`src/rtl/mass_state_writeback_if.sv`:
```
// rtl/mass_state_writeback_if.sv - pipeline, host and RAM write-port signal bundle for mass_state_writeback
interface mass_state_writeback_if #(
    parameter int SIZE       = 27,
    parameter int ADDR_WIDTH = 4
);
    logic                  in_valid;
    logic                  in_ready;
    logic [ADDR_WIDTH-1:0] in_addr;
    logic [SIZE-1:0]       in_data;
    logic                  host_valid;
    logic                  host_ready;
    logic [ADDR_WIDTH-1:0] host_addr;
    logic [SIZE-1:0]       host_data;
    logic                  we;
    logic [ADDR_WIDTH-1:0] w_addr;
    logic [SIZE-1:0]       d;

    modport master (
        output in_valid, in_addr, in_data, host_valid, host_addr, host_data,
        input  in_ready, host_ready, we, w_addr, d
    );

    modport slave (
        input  in_valid, in_addr, in_data, host_valid, host_addr, host_data,
        output in_ready, host_ready, we, w_addr, d
    );
endinterface

```
`src/rtl/mass_state_writeback.sv`:
```
// rtl/mass_state_writeback.sv - mass-state RAM write controller; WB_HOST_LOAD_EN enables the host load port
module mass_state_writeback #(
    parameter int SIZE       = 27,
    parameter int ADDR_WIDTH = 4,
    parameter int NUM_MASSES = 16
) (
    input  logic                  clk,
    input  logic                  rst_n,
    input  logic                  frame_start,
    mass_state_writeback_if.slave bus,
    output logic                  busy,
    output logic                  frame_done,
    output logic [ADDR_WIDTH:0]   wr_count,
    output logic                  addr_err,
    output logic                  seq_err
);
    localparam logic [ADDR_WIDTH:0] NUM_LIMIT = (ADDR_WIDTH+1)'(NUM_MASSES);

    typedef enum logic [1:0] {IDLE, RUN, DONE} state_t;

    state_t                state_q, state_d;
    logic                  in_acc, host_acc, wr_valid, in_range, count_last;
    logic [ADDR_WIDTH-1:0] wr_addr;
    logic [SIZE-1:0]       wr_data;
    logic                  we_q;
    logic [ADDR_WIDTH-1:0] w_addr_q;
    logic [SIZE-1:0]       d_q;

    assign bus.in_ready = (state_q == RUN);
    assign in_acc       = bus.in_valid & bus.in_ready;

`ifdef WB_HOST_LOAD_EN
    assign bus.host_ready = (state_q == IDLE) & ~frame_start;
    assign host_acc       = bus.host_valid & bus.host_ready;
    // Pipeline wins the port; host is only ever accepted in IDLE so the two never collide.
    assign wr_addr        = in_acc ? bus.in_addr : bus.host_addr;
    assign wr_data        = in_acc ? bus.in_data : bus.host_data;
`else
    logic host_unused;
    assign host_unused    = ^{bus.host_valid, bus.host_addr, bus.host_data};
    assign bus.host_ready = 1'b0;
    assign host_acc       = 1'b0;
    assign wr_addr        = bus.in_addr;
    assign wr_data        = bus.in_data;
`endif

    assign wr_valid   = in_acc | host_acc;
    assign in_range   = ({1'b0, wr_addr} < NUM_LIMIT);
    assign count_last = ((wr_count + 1'b1) == NUM_LIMIT);

    always_ff @(posedge clk or negedge rst_n) begin
        if (!rst_n) begin
            state_q <= IDLE;
        end else begin
            state_q <= state_d;
        end
    end

    always_comb begin
        state_d = state_q;
        case (state_q)
            IDLE:    if (frame_start) state_d = RUN;
            RUN:     if (in_acc && count_last) state_d = DONE;
            DONE:    state_d = IDLE;
            default: state_d = IDLE;
        endcase
    end

    // Registered write port: an accept at one edge becomes we/w_addr/d for the following cycle.
    always_ff @(posedge clk or negedge rst_n) begin
        if (!rst_n) begin
            we_q     <= 1'b0;
            w_addr_q <= '0;
            d_q      <= '0;
            wr_count <= '0;
            addr_err <= 1'b0;
            seq_err  <= 1'b0;
        end else begin
            we_q <= wr_valid & in_range;
            if (wr_valid && in_range) begin
                w_addr_q <= wr_addr;
                d_q      <= wr_data;
            end
            if (wr_valid && !in_range) begin
                addr_err <= 1'b1;
            end
            // Dropped out-of-range beats still count toward frame completion.
            if (in_acc && wr_count != NUM_LIMIT) begin
                wr_count <= wr_count + 1'b1;
            end
            if (state_q == RUN && frame_start) begin
                seq_err <= 1'b1;
            end
            if (state_q == IDLE && frame_start) begin
                wr_count <= '0;
                addr_err <= 1'b0;
                seq_err  <= 1'b0;
            end
        end
    end

    assign bus.we     = we_q;
    assign bus.w_addr = w_addr_q;
    assign bus.d      = d_q;
    assign busy       = (state_q == RUN);
    assign frame_done = (state_q == DONE);
endmodule

```
`src/flat_wrapper.sv`:
```
// flat-port wrapper written by rule: the top's interface ports become plain ports
module mass_state_writeback_flat 
#(
    parameter int SIZE       = 27,
    parameter int ADDR_WIDTH = 4,
    parameter int NUM_MASSES = 16
)
  (clk, rst_n, frame_start, busy, frame_done, wr_count, addr_err, seq_err, bus_in_valid, bus_in_addr, bus_in_data, bus_host_valid, bus_host_addr, bus_host_data, bus_in_ready, bus_host_ready, bus_we, bus_w_addr, bus_d);
  mass_state_writeback_if #(.SIZE(SIZE), .ADDR_WIDTH(ADDR_WIDTH)) bus_i ();
  input  logic clk;
  input  logic rst_n;
  input  logic frame_start;
  output logic busy;
  output logic frame_done;
  output logic [ADDR_WIDTH:0] wr_count;
  output logic addr_err;
  output logic seq_err;
  input wire logic [$bits(bus_i.in_valid)-1:0] bus_in_valid;
  input wire logic [$bits(bus_i.in_addr)-1:0] bus_in_addr;
  input wire logic [$bits(bus_i.in_data)-1:0] bus_in_data;
  input wire logic [$bits(bus_i.host_valid)-1:0] bus_host_valid;
  input wire logic [$bits(bus_i.host_addr)-1:0] bus_host_addr;
  input wire logic [$bits(bus_i.host_data)-1:0] bus_host_data;
  output wire logic [$bits(bus_i.in_ready)-1:0] bus_in_ready;
  output wire logic [$bits(bus_i.host_ready)-1:0] bus_host_ready;
  output wire logic [$bits(bus_i.we)-1:0] bus_we;
  output wire logic [$bits(bus_i.w_addr)-1:0] bus_w_addr;
  output wire logic [$bits(bus_i.d)-1:0] bus_d;
  assign bus_i.in_valid = bus_in_valid;
  assign bus_i.in_addr = bus_in_addr;
  assign bus_i.in_data = bus_in_data;
  assign bus_i.host_valid = bus_host_valid;
  assign bus_i.host_addr = bus_host_addr;
  assign bus_i.host_data = bus_host_data;
  assign bus_in_ready = bus_i.in_ready;
  assign bus_host_ready = bus_i.host_ready;
  assign bus_we = bus_i.we;
  assign bus_w_addr = bus_i.w_addr;
  assign bus_d = bus_i.d;
  mass_state_writeback #(.SIZE(SIZE), .ADDR_WIDTH(ADDR_WIDTH), .NUM_MASSES(NUM_MASSES)) u_core (.clk(clk), .rst_n(rst_n), .frame_start(frame_start), .bus(bus_i), .busy(busy), .frame_done(frame_done), .wr_count(wr_count), .addr_err(addr_err), .seq_err(seq_err));
endmodule
```
`config.mk`:
```
export PLATFORM = ihp-sg13g2
export DESIGN_NAME = mass_state_writeback_flat
export DESIGN_NICKNAME = d
export VERILOG_FILES = /design/src/rtl/mass_state_writeback_if.sv /design/src/rtl/mass_state_writeback.sv /design/src/flat_wrapper.sv
export SDC_FILE = /design/constraint.sdc
export NUM_CORES = 1
export LEC_CHECK = 0
export ABC_AREA = 1
export BUFFER_PORTS_ARGS = -buffer_cell sg13g2_buf_2
export CORE_MARGIN = 20
export CORE_UTILIZATION = 47
export CTS_CLUSTER_SIZE = 4
export DETAILED_ROUTE_END_ITERATION = 8
export GPL_TIMING_DRIVEN = 1
export PLACE_DENSITY = 0.83
export SLEW_MARGIN = 20
export SYNTH_ARGS = -nofsm -noshare
export SYNTH_HDL_FRONTEND = slang
export SYNTH_SLANG_ARGS = --single-unit
```
`constraint.sdc`:
```
create_clock -name clk -period 2.4 [get_ports clk]
set_input_delay 0.24 -clock clk [delete_from_list [all_inputs] [get_ports clk]]
set_output_delay 0.24 -clock clk [all_outputs]
set_load 0.1 [all_outputs]
```
# Yosys cells after proc, flatten, opt, wreduce, memory -nomap -nowiden
# Index checks and enable logic that the tools add are counted.
# Widths: inputs -> output; s select.
classes:
  bitwise: 1
  n_addsub: 1
  eq_ne: 6
  mux: 8
  n_reduce_logical: 8
ops:
  columns: ["cell", "n"]
  rows:
  - ["$mux 5", 2]
  - ["$add 5x1->5 const B", 1]
  - ["$eq 5x5->1 const B", 1]
  - ["$ne 5x5->1 const B", 1]
  - ["$logic_and 1x1->1", 4]
  - ["$mux 2", 2]
  - ["$ne 2x2->1 const B", 2]
  - ["$pmux 2 s2", 1]
  - ["$reduce_bool 2->1", 2]
  - ["$mux 1", 3]
  - ["$eq 2x1->1 const B", 1]
  - ["$eq 2x2->1 const B", 1]
  - ["$logic_not 2->1", 1]
  - ["$reduce_and 2->1", 1]
  - ["$and 1x1->1", 1]
totals:
  register_bits: 41
  inputBits: 67
  wordCells: 31
  output_inout_bits: 43

# Depth between registers and ports, before layout
# Gate-level depths: netlist (run 1).
logic_depth:
  depth_word: 5
  depth_mapped: 8
  mapped_depth_nobuf: 8

# Worst setup path after synthesis (run 1)
# Ideal clock, no wire load.
synth_timing:
  path_kind: "reg-to-output"
  from: "reg u_core.state_q[0]"
  to: "out busy"
  path_slack_ps: 1155
  required_time_ps: 2160
  n_path_buf: 1
  arrival_ps: 1005
  stages_incl_launch_ff: 4
  cell_sequence: "dfrbpq_1 inv_1 nor2_2 buf_1"
synth_via:
  elab_chain_cells: 1
synth_lines:
  columns: ["item", "line_no", "source"]
  rows:
  - ["from (decl)", "mass_state_writeback.sv:21", "state_t state_q, state_d;"]
  - ["from (signal assigned)", "mass_state_writeback.sv:55", "state_q <= state_d;"]
  - ["$eq 2x1->1", null, null]
  - ["to (decl)", "flat_wrapper.sv:13", "output logic busy;"]
# Every way passes these cells.

# Worst setup path after layout (run 1)
layout_timing:
  from: "reg u_core.state_q[0]"
  to: "reg u_core.d_q[20] (netlist: u_core.bus.d[20])"
layout_via:
  elab_chain_cells: 2
layout_lines:
  columns: ["item", "line_no", "source"]
  rows:
  - ["$eq 2x1->1", "mass_state_writeback.sv:29", "assign bus.in_ready = (state_q == RUN);"]
  - ["$and 1x1->1", "mass_state_writeback.sv:30", "assign in_acc = bus.in_valid & bus.in_ready;"]
  - ["to (signal assigned)", "mass_state_writeback.sv:82", "d_q <= wr_data;"]
  - ["to (decl)", "mass_state_writeback.sv:27", "logic [SIZE-1:0] d_q;"]
# Every way passes these cells.
# A chain may end at the register's enable or synchronous reset.

==> results.py, run 1 <==
metrics = {
    "detailed_routing": {
        "postRouteAntennaNets": 0,
        "drc_errors": 0,
        "vias_per_cell": 5.287,
        "avgRoutedWirePerCell_um": 27.67,
        "drt-initial-drc-count": 41,
        "vias": 1105,
        "wl_um": 5784,
        "firstDrtPassIters": 4,
    },
    "run": {
        "cap_violations": 0,
    },
    "worst_setup_path": {
        "reg2reg_setup_slack_ns": 1.22,
        "slowest_delay_ns": 0.21,
        "cp_num_buf_inv": 3,
        "cp_max_fo": 8,
        "worst_setup_path_start_kind": "register",
        "worstPathArrival_ns": 1.28,
        "critical_path.most_common_cell": "buf_1",
        "required_ns": 2.50,
        "crit_chain": "inv_1 > nor2_2 > nand2_2 > buf_1 > buf_1 > mux2_1",
        "slowest_stage": "buf_1",
        "endpoint_kind": "register",
        "path_delay_family": "buffers and inverters",
        "path_class": "reg -> reg",
    },
    "sta": {
        "hold_viol_final": 0,
        "finalSetupViolCount": 0,
        "worst_pin_slew_ns": 0.2257,
        "max_freq_mhz": 849.9,
        "drv_fanout": 0,
        "relSlewSlack_pct": 91.00,
        "setup_ws_ns": 1.223,
        "rsz0062_at_grt": "false",
        "fin_crit_sh_pct": 49.03,
        "skew_ns": 0.002575,
        "post-route-min-period_ns": 1.177,
        "slew_viol_final": 0,
        "tns_ns": 0,
    },
    "cells_and_area": {
        "final_cell_mix": "buf_2 (75), dfrbpq_1 (40), mux2_1 (31)",
        "mostFrequentLayoutCell": "buf_2",
        "drive_gt1_share_pct": 42.58,
        "n_antenna_cell": 0,
        "fillers": 293,
        "syn2layout_area_growth_pct": 27.75,
        "nets": 278,
    },
    "logic_synthesis": {
        "synth_area_leaders": "dfrbpq_1 (66%), mux2_1 (19%), nand3_1 (2.2%)",
        "ys_ff_latch": 40,
        "yosys.area.top_type": "dfrbpq_1",
        "syn_area_um2": 2948,
        "ys_seq_area_share_pct": 66.46,
        "synth_cell_types": 18,
        "yosysWarnings": 1,
        "yosys.area.top_type_share_pct": 66.46,
        "synth.avg_cell_area_um2": 24.37,
        "syn_inst": 121,
    },
    "power": {
        "powerDensity_nw_per_um2": 713.1,
        "vdd_ir_drop_max_mv": 4.142,
        "leakage_nw": 162.2,
    },
    "floorplanning": {
        "die_w_um": 119.2,
        "core_area_um2": 5951,
        "taps": 0,
        "die_h_um": 119.2,
        "io_pins": 110,
        "rows": 20,
        "die_area_um2": 14210,
        "start_util_pct": 49.54,
    },
    "min_path": {
        "hold_path.class": "in -> reg",
    },
    "placed_design": {
        "dp_slack_ns": 1.198,
        "post-dp-hpwl_um": 4882,
        "gp_congestion": 0.5412,
        "port_buffers": 75,
    },
    "global_routing": {
        "grt_pass1_wl_um": 8488,
        "grt_antenna_before_repair": 0,
        "grtUsageTotal_pct": 5.768,
        "gr-total-overflow": 0,
        "grt_pass1_vias": 1188,
        "grt_max_degree": 9,
    },
    "clock_tree": {
        "post-cts-setup-buffers": 0,
        "htree_levels": 3,
        "holdBufCountCts": 0,
        "clock_path_buffers": 2,
        "cts_tree": "built",
        "cts.sinks": 40,
        "cts_buffers": 9,
        "cts_root_buf": "buf_4",
        "clk_pin_slew_ns": 0.04,
        "cts_resized": 0,
        "clk_latency_ns": 0.22,
    },
    "status": {
        "status": "completed",
    },
}
-- final cells by class --
type | instances | area, um^2 | share of cell area [%]
inverters | 10 | 58.06 | 1.541
clock buffers | 9 | 130.6 | 3.468
repair buffers | 84 | 745.7 | 19.80
flip-flops and latches | 40 | 1960 | 52.02
multi-input cells | 64 | 858.2 | 22.78
tie cells | 2 | 14.52 | 0.3854
-- final timing paths --
path | startpoint | to | cells past startpoint
worst max-delay path | u_core.state_q[0]$_DFFE_PN0P_ | u_core.bus.d[20]$_DFFE_PN0P_ | 6
worst min-delay path | bus_in_data[0] | u_core.bus.d[0]$_DFFE_PN0P_ | 2
worst max register to register | u_core.state_q[0]$_DFFE_PN0P_ | u_core.bus.d[20]$_DFFE_PN0P_ | 6
worst min register to register | u_core.seq_err$_DFFE_PN0P_ | u_core.seq_err$_DFFE_PN0P_ | 2
max in group asynchronous | rst_n | u_core.bus.d[4]$_DFFE_PN0P_ | 3
min in group asynchronous | rst_n | u_core.state_q[1]$_DFFE_PN0P_ | 1
-- logic make-up (layout without fill, tap and decap cells) --
family,after synthesis,after routing,synth area share [%]
AO/OA/AOI/OAI,4,4,1.231
XOR/XNOR,3,3,1.477
buffers and inverters,16,103,4.185
flip-flops,40,40,66.46
multiplexers,31,31,19.08
other,1,2,0.2462
AND/OR/NAND/NOR,26,26,7.323
-- layer usage --
metal   up-vias  wire, um  GRT usage [%]
Metal4        0        67              0
Metal5        -         0              0
Metal1      607         -              -
Metal2      480      3726          17.35
Metal3       18      1990          7.112
-- synthesized netlist by cell type (all sizes together) --
| cell | n |
|---|---|
| buf | 6 |
| nor3 | 1 |
| nand2 | 8 |
| mux2 | 31 |
| xor2 | 1 |
| nor2 | 9 |
| o21ai | 2 |
| a21oi | 2 |
| xnor2 | 2 |
| nand2b | 1 |
| dfrbpq | 40 |
| nand3 | 7 |
| tielo | 1 |
| inv | 10 |
-- power by group --
part           internal [mW]  total [mW]  switching [mW]
Sequential              1.16        1.24          0.0808
Combinational          0.271        1.17           0.901
Clock                  0.137       0.271           0.133
Total                   1.57        2.69            1.12
-- flip-flops by register name (all words and copies together), names as in the netlist --
name,count
u_core.bus.d,27
u_core.wr_count,5
u_core.bus.w_addr,4
u_core.state_q,2
u_core.bus.we,1
u_core.seq_err,1
-- metrics by stage --
step	cell area [um^2]	total power [mW]	util (%)	instances	hold slack [ns]
2_1_floorplan	2956	2.189	-	122	0.3246
3_3_place_gp	3636	2.410	61.10	200	0.2795
3_5_place_dp	3636	2.436	61.10	200	0.2843
4_1_cts	3767	2.709	63.29	209	0.2004
5_1_grt	3767	2.779	63.29	209	0.1879
6_report	3767	2.686	63.29	209	0.2107
-- worst register-to-register path: cells and delay by family (launching register included) --
kind	cells	stage delay, ns
mux	1	0.18
simple gates	2	0.23
flops	1	0.19
buf+inv	3	0.47
No activity file was read; power rests on OpenSTA's default activity.
==> run 2: changes to the inputs <==
--- a/config.mk
+++ b/config.mk
@@ -5,14 +5,15 @@
 export SDC_FILE = /design/constraint.sdc
 export NUM_CORES = 1
 export LEC_CHECK = 0
-export ABC_AREA = 1
+export ABC_AREA = 0
 export BUFFER_PORTS_ARGS = -buffer_cell sg13g2_buf_2
+export CORE_ASPECT_RATIO = 1.75
 export CORE_MARGIN = 20
-export CORE_UTILIZATION = 47
+export CORE_UTILIZATION = 44
 export CTS_CLUSTER_SIZE = 4
 export DETAILED_ROUTE_END_ITERATION = 8
 export GPL_TIMING_DRIVEN = 1
-export PLACE_DENSITY = 0.83
+export PLACE_DENSITY = 0.78
 export SLEW_MARGIN = 20
 export SYNTH_ARGS = -nofsm -noshare
 export SYNTH_HDL_FRONTEND = slang
==> constraint.sdc (replaced) <==
create_clock -name clk -period 1.2 [get_ports clk]
set_input_delay 0.12 -clock clk [delete_from_list [all_inputs] [get_ports clk]]
set_output_delay 0.12 -clock clk [all_outputs]
set_load 0.1 [all_outputs]
==> run 2 against run 1 <==
  * Cell count fell by 0.48%
  * Global-route usage up 0.22 points
  * Clock-buffer cell count is the same
  * Core utilization fell by 5.2 points
  * Largest power group unchanged
  * Highest routed layer unchanged
  * Worst hold slack got worse by 0.12 ns
  * Critical endpoint is now u_core.bus.d[18]$_DFFE_PN0P_
  * Via count is 2.6% higher
  * First-iteration DRC count up 29%
  * Clock skew grew 0.0014 ns
  * Flip-flop and latch count did not move
==> results.py, run 2 <==
metrics = {
    "status": {
        "status": "completed",
    },
    "worst_setup_path": {
        "cp_max_fo": 8,
        "slowest_stage": "buf_1",
        "path_class": "reg -> reg",
        "slowest_delay_ns": 0.24,
        "cp_num_buf_inv": 2,
        "path_delay_family": "buffers and inverters",
        "worst_setup_path_start_kind": "register",
        "required_ns": 1.30,
        "critical_path.most_common_cell": "buf_1",
        "worstPathArrival_ns": 1.17,
        "crit_chain": "nand3b_1 > buf_1 > buf_1 > mux2_1",
        "endpoint_kind": "register",
    },
    "global_routing": {
        "grt_pass1_vias": 1257,
        "grtUsageTotal_pct": 5.992,
        "gr-total-overflow": 0,
        "grt_antenna_before_repair": 0,
        "grt_max_degree": 9,
        "grt_pass1_wl_um": 9237,
    },
    "sta": {
        "hold_viol_final": 0,
        "fin_crit_sh_pct": 88.85,
        "tns_ns": 0,
        "slew_viol_final": 0,
        "finalSetupViolCount": 0,
        "rsz0062_at_grt": "false",
        "drv_fanout": 0,
        "setup_ws_ns": 0.1338,
        "post-route-min-period_ns": 1.066,
        "skew_ns": 0.003976,
        "max_freq_mhz": 937.9,
        "relSlewSlack_pct": 90.81,
        "worst_pin_slew_ns": 0.2305,
    },
    "detailed_routing": {
        "vias_per_cell": 5.452,
        "postRouteAntennaNets": 0,
        "vias": 1134,
        "drc_errors": 0,
        "avgRoutedWirePerCell_um": 30.21,
        "wl_um": 6283,
        "firstDrtPassIters": 4,
        "drt-initial-drc-count": 53,
    },
    "power": {
        "clockPowerShare_pct": 9.7,
        "p_sw_share_pct": 42.13,
        "share_seq_of_total_power_pct": 45.6,
        "power.switching_mw": 2.350,
        "powerDensity_nw_per_um2": 1465,
        "leakage_nw": 194.1,
        "intPower_mw": 3.227,
        "combPwrFrac_pct": 44.7,
        "vdd_ir_drop_max_mv": 8.947,
    },
    "cells_and_area": {
        "nets": 277,
        "fin_area_um2": 3807,
        "syn2layout_area_growth_pct": 28.08,
        "drive_gt1_share_pct": 41.35,
        "final_cell_mix": "buf_2 (75), dfrbpq_1 (40), mux2_1 (31)",
        "largest_reg_flops": 27,
        "stdcell_count": 208,
        "mostFrequentLayoutCell": "buf_2",
        "n_antenna_cell": 0,
    },
    "logic_synthesis": {
        "syn_inst": 115,
        "yosysWarnings": 1,
        "synth_common_cells": "dfrbpq_1 (40), mux2_1 (31), o21ai_1 (6)",
        "synth_cell_types": 22,
        "yosys.cell_count.top_type": "dfrbpq_1",
        "syn_area_um2": 2972,
        "synth_area_leaders": "dfrbpq_1 (66%), mux2_1 (19%), buf_4 (2.0%)",
        "ys_ff_latch": 40,
        "yosys.area.top_type": "dfrbpq_1",
        "synth_flop_cell": "dfrbpq_1",
        "yosys.area.top_type_share_pct": 65.94,
        "ys_seq_area_share_pct": 65.94,
        "synth.avg_cell_area_um2": 25.84,
    },
    "floorplanning": {
        "die_h_um": 148.7,
        "start_util_pct": 45.35,
        "core_area_um2": 6554,
        "taps": 0,
        "die_w_um": 102.1,
        "die_area_um2": 15190,
        "rows": 28,
        "io_pins": 110,
    },
    "placed_design": {
        "gp_congestion": 0.5774,
        "dpl_cell_area_um2": 3676,
        "post-dp-hpwl_um": 5314,
        "placed_cells": 199,
        "dp_slack_ns": 0.1433,
        "port_buffers": 75,
    },
    "clock_tree": {
        "htree_levels": 3,
        "clock_path_buffers": 2,
        "clk_latency_ns": 0.22,
        "cts_tree": "built",
        "holdBufCountCts": 0,
        "cts_buffers": 9,
        "cts_root_buf": "buf_4",
        "cts_resized": 0,
        "post-cts-setup-buffers": 0,
        "clk_pin_slew_ns": 0.04,
        "cts.sinks": 40,
    },
    "min_path": {
        "hold_path.class": "in -> reg",
    },
    "run": {
        "cap_violations": 0,
    },
}
==> run 2: cell count changes after synthesis, moves of 3 or more <==
cell     previous run  this run
nand3_1             7         1
a22oi_1             0         3
or3_1               0         3
nor2b_1             0         4
inv_1               8         4
nor2_1              8         1
nand2_1             6         2
o21ai_1             2         6
==> run 2: cell type report <==
cell class	count	area, um^2
clock buffers	9	130.6
fillers	350	2747
inverters	4	21.77
multi-input cells	62	883.6
flip-flops and latches	40	1960
tie cells	2	14.52
repair buffers	91	796.5
==> run 2: per-layer routing <==
metal	track usage, %	routed length (um)
Metal5	0	0
Metal4	0	60
Metal3	7.400	2170
Metal2	18.24	4052
==> run 2: path summary, 6_finish.rpt <==
check                           cells past startpoint                           end  slack, ns                           from
worst max-delay path                                4  u_core.bus.d[18]$_DFFE_PN0P_       0.13  u_core.state_q[1]$_DFFE_PN0P_
worst min-delay path                                2   u_core.bus.d[1]$_DFFE_PN0P_        0.1                 bus_in_data[1]
worst max register to register                      4  u_core.bus.d[18]$_DFFE_PN0P_       0.13  u_core.state_q[1]$_DFFE_PN0P_
worst min register to register                      2    u_core.seq_err$_DFFE_PN0P_       0.29     u_core.seq_err$_DFFE_PN0P_
max in group asynchronous                           2   u_core.bus.d[9]$_DFFE_PN0P_       0.76                          rst_n
min in group asynchronous                           1  u_core.bus.d[16]$_DFFE_PN0P_       0.14                          rst_n
==> run 2: cells by family after synthesis <==
family | Yosys count | synth area share, %
flops | 40 | 65.94
mux | 31 | 18.93
simple gates | 17 | 5.800
compound gates | 14 | 4.880
buf+inv | 12 | 4.213
other cells | 1 | 0.2442
==> run 2: stage by stage <==
step / hold slack (ns) / utilization (%) / power (mW)
5_1_grt: 0.07564 / 58.08 / 5.755
4_1_cts: 0.08114 / 58.08 / 5.618
2_1_floorplan: 0.2170 / - / 4.563
6_report: 0.09529 / 58.08 / 5.576
3_3_place_gp: 0.2756 / 56.09 / 5.016
3_5_place_dp: 0.2816 / 56.09 / 5.070
==> run 2: power groups by stage <==
stage                     combinational, mW  clock [mW]  sequential [mW]
final                                  2.49       0.543             2.54
after global routing                   2.58       0.603             2.57
after CTS                              2.51       0.562             2.55
after detailed placement               2.51           0             2.56
after global placement                 2.48           0             2.54
after floorplan                       0.638           0             3.92
